**src/rtl/icache_fill.sv**
```systemverilog
// Instruction-cache line fill engine: turns a cache miss into a QPI quad-I/O read
// (CMD, 6 address nibbles, dummy cycles) and streams the returned nibbles to the cache.
module icache_fill #(
  parameter int         PA          = 22,
  parameter int         LINE_LENGTH = 4,
  parameter logic [7:0] CMD         = 8'hEB,
  parameter int         DUMMY       = 4,
  parameter int         CSH         = 2
) (
  input  logic                               clk,
  input  logic                               reset,
  input  logic                               pull,
  input  logic [PA-$clog2(LINE_LENGTH)-1:0]  tag,
  input  logic                               flush_all,
  output logic [3:0]                         dread,
  output logic                               wstrobe_d,
  output logic                               busy,
  output logic                               qspi_cs_n,
  output logic                               qspi_clk_en,
  output logic [3:0]                         qspi_dout,
  output logic [3:0]                         qspi_oe,
  input  logic [3:0]                         qspi_din
);

  localparam int OFF = $clog2(LINE_LENGTH);
  localparam int NIB = LINE_LENGTH * 2;
  localparam int NW  = $clog2(NIB);
  localparam int CW  = 8;

  typedef enum logic [2:0] {S_IDLE, S_CMD, S_ADDR, S_DUMMY, S_DATA, S_GAP} state_t;

  state_t          r_state, w_state;
  logic [CW-1:0]   r_cnt, w_cnt;
  logic [NW-1:0]   r_nib, w_nib;
  logic [23:0]     r_addr, w_addr;
  logic            r_cs_n, w_cs_n;
  logic            r_clk_en, w_clk_en;
  logic [3:0]      r_oe, w_oe;
  logic [3:0]      r_dout, w_dout;
  logic [3:0]      r_dread, w_dread;
  logic            r_wstrobe, w_wstrobe;
  logic            r_busy, w_busy;
  logic            w_abort;
  logic [23:0]     w_byte_addr;

  assign w_byte_addr = 24'(tag) << OFF;

  // NOTE: every combinational output gets a default first so no path can infer a latch.
  always_comb begin
    w_state   = r_state;
    w_cnt     = r_cnt + 1'b1;
    w_nib     = r_nib;
    w_addr    = r_addr;
    w_cs_n    = r_cs_n;
    w_clk_en  = r_clk_en;
    w_oe      = r_oe;
    w_dout    = r_dout;
    w_dread   = r_dread;
    w_wstrobe = 1'b0;
    w_abort   = flush_all && (r_state inside {S_CMD, S_ADDR, S_DUMMY, S_DATA});

    case (r_state)
      S_IDLE: begin
        w_cnt = '0;
        if (pull && !flush_all) begin
          w_state  = S_CMD;
          w_addr   = w_byte_addr;
          w_cs_n   = 1'b0;
          w_clk_en = 1'b1;
          w_oe     = 4'hF;
          w_dout   = CMD[7:4];
        end
      end
      S_CMD: begin
        if (r_cnt == '0) begin
          w_dout = CMD[3:0];
        end else begin
          w_state = S_ADDR;
          w_cnt   = '0;
          w_dout  = r_addr[23:20];
          w_addr  = {r_addr[19:0], 4'h0};
        end
      end
      S_ADDR: begin
        if (r_cnt == CW'(5)) begin
          w_state = S_DUMMY;
          w_cnt   = '0;
          w_oe    = 4'h0;
          w_dout  = 4'h0;
        end else begin
          w_dout = r_addr[23:20];
          w_addr = {r_addr[19:0], 4'h0};
        end
      end
      S_DUMMY: begin
        if (r_cnt == CW'(DUMMY - 1)) begin
          w_state = S_DATA;
          w_cnt   = '0;
          w_nib   = '0;
        end
      end
      S_DATA: begin
        w_cnt     = '0;
        w_dread   = qspi_din;
        w_wstrobe = 1'b1;
        w_nib     = r_nib + 1'b1;
        if (r_nib == NW'(NIB - 1)) begin
          w_state  = S_GAP;
          w_cs_n   = 1'b1;
          w_clk_en = 1'b0;
        end
      end
      S_GAP: begin
        if (r_cnt == CW'(CSH - 1)) begin
          w_state = S_IDLE;
          w_cnt   = '0;
        end
      end
      default: w_state = S_IDLE;
    endcase

    // A flush drops the partial line: no further strobes, bus released, chip select held off.
    if (w_abort) begin
      w_state   = S_GAP;
      w_cnt     = '0;
      w_wstrobe = 1'b0;
      w_cs_n    = 1'b1;
      w_clk_en  = 1'b0;
      w_oe      = 4'h0;
      w_dout    = 4'h0;
    end

    w_busy = (w_state != S_IDLE);
  end

  // NOTE: state registers use non-blocking assignments so all flops update together.
  always_ff @(posedge clk or posedge reset) begin
    if (reset) begin
      r_state   <= S_IDLE;
      r_cnt     <= '0;
      r_nib     <= '0;
      r_addr    <= '0;
      r_cs_n    <= 1'b1;
      r_clk_en  <= 1'b0;
      r_oe      <= 4'h0;
      r_dout    <= 4'h0;
      r_dread   <= 4'h0;
      r_wstrobe <= 1'b0;
      r_busy    <= 1'b0;
    end else begin
      r_state   <= w_state;
      r_cnt     <= w_cnt;
      r_nib     <= w_nib;
      r_addr    <= w_addr;
      r_cs_n    <= w_cs_n;
      r_clk_en  <= w_clk_en;
      r_oe      <= w_oe;
      r_dout    <= w_dout;
      r_dread   <= w_dread;
      r_wstrobe <= w_wstrobe;
      r_busy    <= w_busy;
    end
  end

  assign dread       = r_dread;
  assign wstrobe_d   = r_wstrobe;
  assign busy        = r_busy;
  assign qspi_cs_n   = r_cs_n;
  assign qspi_clk_en = r_clk_en;
  assign qspi_oe     = r_oe;
  assign qspi_dout   = r_dout;

endmodule

```
**config.mk**
```make
export PLATFORM = asap7
export DESIGN_NAME = icache_fill
export DESIGN_NICKNAME = d
export VERILOG_FILES = /design/src/rtl/icache_fill.sv
export SDC_FILE = /design/constraint.sdc
export NUM_CORES = 1
export LEC_CHECK = 0
export BUFFER_PORTS_ARGS = -buffer_cell BUFx2_ASAP7_75t_R
export CAP_MARGIN = 10
export CORE_MARGIN = 1
export CORE_UTILIZATION = 32
export CORNER = BC
export CTS_CLUSTER_DIAMETER = 10
export DETAILED_ROUTE_END_ITERATION = 8
export GPL_TIMING_DRIVEN = 0
export HOLD_SLACK_MARGIN = 12.0
export PLACE_DENSITY_LB_ADDON = 0.1
export SYNTH_ARGS = -nofsm -noshare
export SYNTH_HDL_FRONTEND = slang
export SYNTH_SLANG_ARGS = --single-unit
export TNS_END_PERCENT = 10
```
**constraint.sdc**
```tcl
# times in ps, capacitances in fF
create_clock -name clk -period 200 [get_ports clk]
set_clock_uncertainty 5 [all_clocks]
set_input_delay 40 -clock clk [delete_from_list [all_inputs] [get_ports clk]]
set_output_delay 40 -clock clk [all_outputs]
set_load 3 [all_outputs]
```
# After elaboration in Yosys (flattened, before gate mapping)
# Index checks and enable logic that the tools add are counted.
[classes]
add_sub_neg = 2
eq_ne = 16
muxes = 39
n_reduce_logical = 18
[op_table]
columns = ["cell", "count"]
rows = [
  ["2-to-1 mux 24 bit", 3],
  ["one-hot mux 24 bit (3 select lines)", 1],
  ["2-to-1 mux 8 bit", 5],
  ["one-hot mux 8 bit (5 select lines)", 1],
  ["2-to-1 mux 4 bit", 7],
  ["2-to-1 mux 3 bit", 8],
  ["one-hot mux 3 bit (6 select lines)", 1],
  ["one-hot mux 4 bit (3 select lines)", 1],
  ["nonzero test 3 bit", 4],
  ["equality test 3 bit (second input constant)", 3],
  ["adder 8 x 1 -> 8 bit (second input constant)", 1],
  ["equality test 8 x 1 -> 1 bit (second input constant)", 1],
  ["equality test 8 x 2 -> 1 bit (second input constant)", 1],
  ["equality test 8 x 3 -> 1 bit (second input constant)", 1],
  ["zero test 8 bit", 1],
  ["2-to-1 mux 1 bit", 8],
  ["one-hot mux 4 bit (2 select lines)", 1],
  ["nonzero test 4 bit", 2],
  ["equality test 3 x 2 -> 1 bit (second input constant)", 2],
  ["inequality test 2 bit (second input constant)", 3],
  ["inequality test 3 x 2 -> 1 bit (second input constant)", 2],
  ["one-hot mux 3 bit (2 select lines)", 1],
  ["AND reduction 3 bit", 2],
  ["one-hot mux 1 bit (2 select lines)", 2],
  ["11 further kinds", 13],
]
[totals]
register_bits = 54
inputBits = 28

# Logic depth before layout (Yosys ltp)
# Gate-level depths: netlist (run 1).
[depth]
depth_word = 6
ltp_mapped = 8
depth_no_buf = 5

# Worst setup path after synthesis (run 1)
# Ideal clock, no wire load.
[synth_path]
path_type = "flip-flop to flip-flop"
from = "reg r_cnt[4]"
to = "reg r_addr[22]"
setup_ps = 14.9
t_arrival_ps = 197.9
required_ps = 180.1
path_slack_ps = -17.8
stages_incl_launch_ff = 8
path_buffers = 2
synth_period_minus_slack_ps = 217.8
cell_sequence = "DFFASRHQNx1 AND4x2 AND5x2 AOI22x1 BUFx6f OAI21x1 BUFx6f AO32x1"
[synth_via]
elab_chain_len = 3
elab_cells_between_ends = 5
cone_classes = "3 x eq/ne; 2 x reduce/logical"
[synth_lines]
columns = ["item", "line_no", "rtl"]
rows = [
  ["from (decl)", "33", "logic [CW-1:0] r_cnt, w_cnt;"],
  ["from (signal assigned)", "152", "r_cnt <= w_cnt;"],
  ["equality test 8 x 3 -> 1 bit / zero test 8 bit (equally long branches)", "85, 75", ""],
  ["inequality test 2 bit (no line)", "--", ""],
  ["AND reduction 4 bit (no line) *", "--", ""],
  ["to (signal assigned)", "154", "r_addr <= w_addr;"],
  ["to (decl)", "35", "logic [23:0] r_addr, w_addr;"],
]
# Mark *: on every way between the ends. The rest lies on a longest branch, timed or not.
# A chain may end at the register's enable or synchronous reset.

# Final worst setup path (run 1)
[layout_path]
from = "reg r_cnt[3]"
to = "reg r_addr[15]"
# Same word-level chain as after synthesis.

==> summary.txt, run 1 <==
Worst setup path
  – Critical Path Fanout Max: 8
  – Reg2reg start: r_cnt[3]
  – Critical Path End Type: flip-flop
  – WP buf/inv: 4
  – Critical Path Max Stage Delay: 45 ps
  – Worst EP required: 226 ps
  – CP cell instances: BUFx3 -> AND3x4 -> AND3x4 -> AOI22x1 -> BUFx6f -> OAI21x1 -> BUFx6f -> BUFx6f -> AOI22x1
  – Most used cell, CP: BUFx6f
  – Critical Path Start Type: flip-flop
  – CP Launch Point: r_cnt[3]
  – CP max-delay cell: DFFASRHQNx1
  – Top delay family on crit path: buffers and inverters
  – Crit path arrival time: 233 ps
  – WS Path Type: reg2reg

CTS
  – H-tree depth: 2
  – Cts bufs inserted: 5
  – Worst-case clock buffer depth: 2
  – Latest clock arrival within the worst-skew pair: 44 ps
  – CTS Sinks: 49
  – Clock slew at reported path FFs: 20 ps
  – CTS tree: done
  – Root Driver: BUFx4

Synth
  – Most frequent cell after synthesis: DFFASRHQNx1
  – Synth Register Bits: 49
  – Synth cell types: 31
  – Fraction of registers with async set/reset: 100.0%
  – Synth top cells by count: DFFASRHQNx1, INVx1, AO32x1, AOI22x1, OR3x1
  – Largest family of logic cells by synthesized area: compound AO/OA/AOI/OAI gates
  – Area share of the leading cell type in the synthesized netlist: 48.00%
  – YS warnings: 1
  – XOR/XNOR share of the synthesized area: 1.658%
  – Post-Syn Area: 38.70 µm²
  – Synth top area cells: DFFASRHQNx1, AOI22x1, AO32x1
  – Area fraction in compound gates after synthesis: 23.55%
  – Dominant cell type by area after synthesis: DFFASRHQNx1
  – Adder-cell area share of the yosys netlist: 0%
  – Main synth FF type: DFFASRHQNx1
  – Post-synthesis simple-gate area fraction: 17.11%
  – Sequential fraction of the synthesis area: 48.00%
  – Mapped Cells: 265
  – Synth Area per Inst: 0.1460 µm²

Power and ir drop
  – Seq pwr share: 28.5%
  – LEAKAGE: 26.91 nW
  – Sw Ratio: 40.64%
  – VDD IR max: 13610 µV
  – Sw Pwr: 0.0009674 W
  – Power per Cell Area: 46060 mW/mm²
  – Clock power frac: 10.6%
  – Internal power: 0.001413 W
  – Logic pwr share: 60.9%

Place
  – PortBufs: 43
  – Post-DP HPWL: 593.3 µm
  – RD Place Congestion: 0.5240
  – Placed instance area: 46.77 µm²

Timing
  – Finish-stage setup viols: 12
  – Endpoints failing hold: 0
  – RSZ-0062 raised after global routing: true
  – Setup ws final: -7.500 ps
  – FMAX: 4.819 GHz
  – Worst Tran Pin Value: 108.9 ps
  – Max-slew violations: 0
  – Tcrit/Tclk final: 103.7%
  – Slew Limit Headroom: 65.96%
  – Tmin final: 207.5 ps

Layout
  – Area of the multi-input gates: 16.84 µm²
  – Syn-to-layout area delta: 33.57%
  – Register Area: 18.57 µm²
  – Final nets: 428
  – # diodes: 0
  – Core Util, Final: 43.66%
  – Final instance area: 51.69 µm²
  – Share of cells above drive strength 1: 34.91%
  – Layout fillers: 649

Routing
  – DRT iter0 DRCs: 77
  – Total detailed-routing wirelength: 857 µm
  – Post-route ant nets: 0
  – Post-DR vias/cell: 6.185
  – Drt wl/cell: 1.782 µm
  – Via count: 2975
  – DR DRC count: 0
  – DR pass1 iterations: 3

Global route
  – First-pass GRT wire length: 1.365 mm
  – Vias in the first global route: 2878
  – Largest net degree at the start of global routing: 20
  – GRT Overall Usage: 6.283%
  – GRT overflow: 0

Floorplanning
  – Starting Density: 32.68%
  – Die area: 168.9 µm²
  – Ports: 44
  – Std cell rows: 40
  – Die width: 13.00 µm
  – Core box area: 118.4 µm²
  – Chip Height: 13.00 µm

Run status
  – Failing checks: setup timing
  – Status: finished with violations

Flow run
  – Maxcap violations: 0

Hold path
  – Hold/Removal Path Class: in2async
worst paths after layout:
check,endpoint,slack (ps),depth (start not counted)
worst max register to register,r_addr[15],-7,9
worst min register to register,r_addr[8],33,1
min in group clk,r_addr[5],15,3
worst min-delay path,r_cnt[6],12,2
worst max-delay path,r_addr[15],-7,9
max in group asynchronous,qspi_cs_n,82,4
power by group through the flow:
stage	logic [W]	clock network [W]	registers (W)
CTS	0.00139	0.000258	0.000678
global placement	0.00125	0	0.000690
detailed placement	0.00125	0	0.000690
global route	0.00152	0.000267	0.000689
finish	0.00145	0.000252	0.000678
floorplan	0.00107	0	0.000675
routing by layer:
metal / vias to the layer above / routed length [µm] / track usage, %
M4: 21 / 64 / 2.106
M6: 0 / 0 / 0
M2: 1685 / 352 / 14.67
M1: 1151 / - / -
M7: - / 0 / 0
M3: 118 / 426 / 12.51
M5: 0 / 14 / 1.458
cell usage in the layout, fill, tap and decap left out, types with 4 or more instances in the layout:
master       instances
BUFx4                5
AOI22x1             20
AO32x1              22
BUFx3               33
AO21x1               9
OA21x2               8
BUFx2               58
NAND2x1             12
INVx1               46
BUFx6f               7
OR2x2                4
OR3x1               16
AOI21x1              4
TIEHIx1             49
AND3x1               6
AND4x1               8
NOR2x1               5
OAI21x1              6
AND2x2               6
DFFASRHQNx1         49
what timing repair did:
action	CTS	global route
hold buffers	4	0
endpoints found under the setup margin	39	34
pin swaps	9	20
setup buffers	22	8
cloned	1	0
resized for setup	11	7
endpoints found under the hold margin	4	0
final cells by class:
class	count	area share (%)
Clock buffer	8	2.031
Tap cell	80	4.513
Sequential cell	49	35.94
Inverter	47	4.006
Buffer	20	3.752
Multi-Input combinational cell	148	32.58
Tie cell	49	4.147
Timing Repair Buffer	80	13.03
stage by stage:
stage	cells	worst slack, ps	hold slack (ps)	power (W)	TNS (ps)
after detailed placement	438	-26.63	32.81	0.001943	-629.9
after CTS	473	-6.969	13.01	0.002331	-73.23
after global placement	436	-29.37	32.47	0.001939	-654.1
after floorplan	313	-11.71	31.27	0.001747	-173.7
final	481	-7.500	12.31	0.002381	-53.58
after global routing	481	-12.99	12.94	0.002477	-163.0
flip-flops by register name, indices dropped and copies added, names as in the netlist, 3 cells and up:
name       flops
r_state        3
r_addr        22
dread          4
r_cnt          8
r_nib          3
qspi_dout      4
kinds of logic after synthesis:
| kind of cell | count (synthesis) |
|---|---|
| flops | 49 |
| compound gates | 75 |
| other cells | 1 |
| simple gates | 69 |
| buf+inv | 67 |
| xor+xnor | 4 |
Note: power is estimated with default switching activity, not from simulation.
==> run 2, diff against run 1 <==
CAP_MARGIN = 20   (was 10)
SKIP_CTS_REPAIR_TIMING = 1   (was not set)
clock period = 230 ps   (was 200 ps; I/O delays follow)
==> summary.txt, run 2 (same netlist as run 1, synthesis figures left out) <==
Worst setup path
  – Critical Path End Type: flip-flop
  – Critical Path Start Type: flip-flop
  – WS Path Type: reg2reg
  – Worst EP required: 256 ps
  – Critical Path Fanout Max: 10
  – Crit path arrival time: 251 ps

Routing
  – Total detailed-routing wirelength: 817 µm
  – DR DRC count: 0
  – Drt wl/cell: 1.772 µm
  – DR pass1 iterations: 3
  – DRT iter0 DRCs: 81
  – Post-route ant nets: 0
  – Post-DR vias/cell: 6.328
  – Via count: 2917

Layout
  – Share of cells above drive strength 1: 30.18%
  – Finished Layout Cells: 461
  – Max reg flops: 22
  – Final instance area: 48.90 µm²
  – Commonest non-fill, non-tap cell in the layout: BUFx2
  – Syn-to-layout area delta: 26.38%
  – Final nets: 408
  – # diodes: 0
  – Layout fillers: 645
  – Most frequent cells in the layout: BUFx2, DFFASRHQNx1, TIEHIx1
  – Largest regs: r_addr: 22 flops, r_cnt: 8 flops
  – Largest register by flop count: r_addr

Global route
  – Vias in the first global route: 2745
  – M2 Usage GRT: 14.21%
  – GR peak layer: M2
  – GRT M4 Usage: 2.225%
  – GRT overflow: 0
  – GRT Overall Usage: 6.065%
  – GR Util M3: 11.82%
  – First-pass GRT wire length: 1.315 mm
  – Largest net degree at the start of global routing: 21

Floorplanning
  – Die area: 168.9 µm²
  – Ports: 44
  – Starting Density: 32.68%
  – Core box area: 118.4 µm²
  – Std cell rows: 40
  – Chip Height: 13.00 µm
  – Die width: 13.00 µm

CTS
  – H-tree depth: 2
  – Clock slew at reported path FFs: 20 ps
  – Cts bufs inserted: 5
  – Worst-case clock buffer depth: 2
  – CTS tree: done
  – CTS Sinks: 49
  – Latest clock arrival within the worst-skew pair: 44 ps
  – Root Driver: BUFx4

Timing
  – Finish-stage setup viols: 0
  – Tmin final: 225.6 ps
  – RSZ-0062 raised after global routing: true
  – Endpoints failing hold: 0
  – Setup ws final: 4.380 ps
  – Slew Limit Headroom: 69.63%
  – Min Hold Slack: 14.69 ps
  – Worst Tran Pin Value: 97.18 ps
  – FMAX: 4.432 GHz
  – Tcrit/Tclk final: 98.10%
  – Max-slew violations: 0

Place
  – Dpl ws: -4.033 ps
  – PortBufs: 43
  – Placed cell count: 438
  – RD Place Congestion: 0.5304
  – Placed instance area: 46.76 µm²
  – Post-DP HPWL: 602.7 µm

Hold path
  – Hold/Removal Path Class: in2async

Power and ir drop
  – Total power: 0.001922 W
  – Power per Cell Area: 39300 mW/mm²
  – LEAKAGE: 23.03 nW
  – VDD IR max: 12340 µV

Flow run
  – Maxcap violations: 0

Run status
  – Status: completed
[run 2: changes by cell type in the layout (fill, tap and decap cells not counted), sizes merged]
cell  change
INV       +1
BUF      -21
[run 2: path summary, 6_finish.rpt]
| path | slack, ps | startpoint | cells after the start | to |
|---|---|---|---|---|
| max in group asynchronous | 131 | reset | 3 | qspi_cs_n |
| worst max-delay path | 4 | r_cnt[5] | 7 | r_addr[23] |
| worst min-delay path | 15 | reset | 2 | r_addr[2] |
| worst min register to register | 33 | r_addr[6] | 1 | r_addr[6] |
| min in group clk | 22 | tag[1] | 3 | r_addr[3] |
| worst max register to register | 4 | r_cnt[5] | 7 | r_addr[23] |
[run 2: area by class of cell]
class	count	area (µm²)	area share (%)
multi-input cells	148	16.37	33.48
clock buffers	7	0.7582	1.550
clock inverters	1	0.07290	0.1491
flip-flops and latches	49	18.57	37.98
repair buffers	60	4.928	10.08
well taps	80	2.333	4.770
inverters	47	2.056	4.204
tie cells	49	2.143	4.383
plain buffers	20	1.662	3.399
[run 2: power breakdown]
part	leakage [nW]	switching [W]	internal [W]
sequential	5.62	0.0000851	0.000502
combinational	16.8	0.000626	0.000526
clock	0.625	0.000103	0.0000798
total	23.0	0.000814	0.00111
[run 2: per-layer routing]
metal	routed length (µm)	vias up	share of wire, %
M1	-	1111	-
M2	344	1648	42
M3	387	134	47
M4	63	24	7.7
M5	21	0	2.6
M6	0	0	0
M7	0	-	0
[run 2: worst max-delay path, cell delays in order, from the launching register on]
cell and delay [ps]:
DFFASRHQNx1 52, AND4x2 36, AND5x2 33, AOI22x1 11, BUFx6f 20, OAI21x1 14
BUFx6f 20, AO32x1 18
[run 2: per-stage QoR]
step           utilization [%]  TNS (ps)
6_report                 41.31         0
5_1_grt                  41.31    -12.38
4_1_cts                  40.20    -34.12
3_5_place_dp             39.50    -14.53
3_3_place_gp             39.08    -9.911
2_1_floorplan                -         0
==> run 3, diff against run 2 <==
BUFFER_PORTS_ARGS = not set   (was -buffer_cell BUFx2_ASAP7_75t_R)
CORE_UTILIZATION = 40   (was 32)
DONT_BUFFER_PORTS = 1   (was not set)
SLEW_MARGIN = 20   (was not set)
==> summary.txt, run 3 (same netlist as run 1, synthesis figures left out) <==
Routing
  – DR pass1 iterations: 5
  – DR DRC count: 0
  – Total detailed-routing wirelength: 799 µm
  – Via count: 2860
  – Post-route ant nets: 0
  – DRT iter0 DRCs: 54
  – Post-DR vias/cell: 6.605
  – Drt wl/cell: 1.845 µm

Run status
  – Status: completed

CTS
  – H-tree depth: 2
  – Worst-case clock buffer depth: 2
  – Clock slew at reported path FFs: 31 ps
  – CTS Sinks: 49
  – Cts bufs inserted: 5
  – CTS tree: done
  – Latest clock arrival within the worst-skew pair: 42 ps
  – Root Driver: BUFx2

Power and ir drop
  – Internal power: 0.001045 W
  – Clock power frac: 8.7%
  – Power per Cell Area: 39480 mW/mm²
  – Sw Pwr: 0.0008040 W
  – Sw Ratio: 43.48%
  – Logic pwr share: 59.6%
  – Seq pwr share: 31.7%
  – VDD IR max: 8509 µV
  – LEAKAGE: 21.70 nW

Floorplanning
  – Core box area: 95.00 µm²
  – Ports: 44
  – Starting Density: 40.73%
  – Std cell rows: 36
  – Die area: 140.1 µm²
  – Die width: 11.84 µm
  – Chip Height: 11.84 µm

Worst setup path
  – Most used cell, CP: AOI22x1
  – CP cell instances: BUFx3 -> AND3x1 -> AND3x2 -> AOI22x1 -> BUFx6f -> BUFx2 -> AOI22x1
  – WP buf/inv: 3
  – CP max-delay cell: DFFASRHQNx1
  – Worst EP required: 253 ps
  – Critical Path Max Stage Delay: 44 ps
  – Critical Path Start Type: flip-flop
  – WS Path Type: reg2reg
  – Top delay family on crit path: buffers and inverters
  – Critical Path End Type: flip-flop
  – Critical Path Fanout Max: 10
  – Crit path arrival time: 245 ps

Timing
  – Worst Tran Pin Value: 165.0 ps
  – Tmin final: 222.4 ps
  – FMAX: 4.496 GHz
  – Min Hold Slack: 15.39 ps
  – Max-slew violations: 0
  – Finish-stage setup viols: 0
  – RSZ-0062 raised after global routing: false
  – Endpoints failing hold: 0
  – Tcrit/Tclk final: 96.70%
  – Slew Limit Headroom: 48.45%

Global route
  – GRT overflow: 0
  – GRT Overall Usage: 6.875%
  – Vias in the first global route: 2491
  – Largest net degree at the start of global routing: 50
  – First-pass GRT wire length: 1.234 mm

Layout
  – Final instance area: 46.85 µm²
  – Largest regs: r_addr: 22 flops, r_cnt: 8 flops
  – Largest register by flop count: r_addr
  – Final nets: 388
  – Share of cells above drive strength 1: 27.15%
  – Layout fillers: 511
  – Syn-to-layout area delta: 21.06%
  – Max reg flops: 22
  – Finished Layout Cells: 433
  – Most frequent cells in the layout: BUFx2, DFFASRHQNx1, TIEHIx1
  – # diodes: 0

Place
  – Placed instance area: 42.91 µm²
  – PortBufs: 0
  – Post-DP HPWL: 551.8 µm
  – Placed cell count: 385
  – RD Place Congestion: 0.5262

Hold path
  – Hold/Removal Path Class: in2reg

Flow run
  – Maxcap violations: 0
[run 3: worst paths after layout]
| path | startpoint | endpoint | slack, ps | depth (start not counted) |
|---|---|---|---|---|
| min reg2reg | r_addr[11] | r_addr[11] | 33 | 1 |
| min | flush_all | wstrobe_d | 15 | 2 |
| max in group asynchronous | reset | qspi_cs_n | 139 | 1 |
| min in group asynchronous | reset | r_addr[5] | 17 | 1 |
| max reg2reg | r_cnt[1] | r_addr[21] | 8 | 7 |
| max | r_cnt[1] | r_addr[21] | 8 | 7 |
[run 3: layer usage]
metal / vias to the layer above / routed length, µm / global-route usage [%]
M1: 1071 / - / -
M2: 1642 / 323 / 16.24
M3: 130 / 400 / 13.45
M4: 17 / 63 / 2.646
M5: 0 / 11 / 1.386
M6: 0 / 0 / 0
M7: - / 0 / 0
[run 3: stage by stage]
step	util, %	setup slack, ps	total power, W	setup TNS (ps)
2_1_floorplan	-	12.21	0.001518	0
3_3_place_gp	45.15	-2.593	0.001624	-7.241
3_5_place_dp	45.17	-3.105	0.001629	-10.03
4_1_cts	45.89	-8.764	0.001785	-44.13
5_1_grt	49.31	1.783	0.001923	0
6_report	49.31	7.590	0.001849	0
[run 3: cell type report]
type / count / area (µm²) / share of cell area [%]
plain buffers: 20 / 1.691 / 3.610
clock buffers: 7 / 0.6124 / 1.307
clock inverters: 1 / 0.07290 / 0.1556
inverters: 47 / 2.070 / 4.420
multi-input cells: 148 / 16.45 / 35.11
flip-flops and latches: 49 / 18.57 / 39.65
well taps: 72 / 2.100 / 4.482
tie cells: 49 / 2.143 / 4.575
repair buffers: 40 / 3.135 / 6.692
[run 3: power groups by stage]
stage	combinational (W)	clock, W	sequential [W]
after detailed placement	0.00103	0	0.000599
after floorplan	0.000931	0	0.000587
after global placement	0.00103	0	0.000599
final	0.00110	0.000160	0.000586
after CTS	0.00103	0.000165	0.000588
after global routing	0.00116	0.000171	0.000595
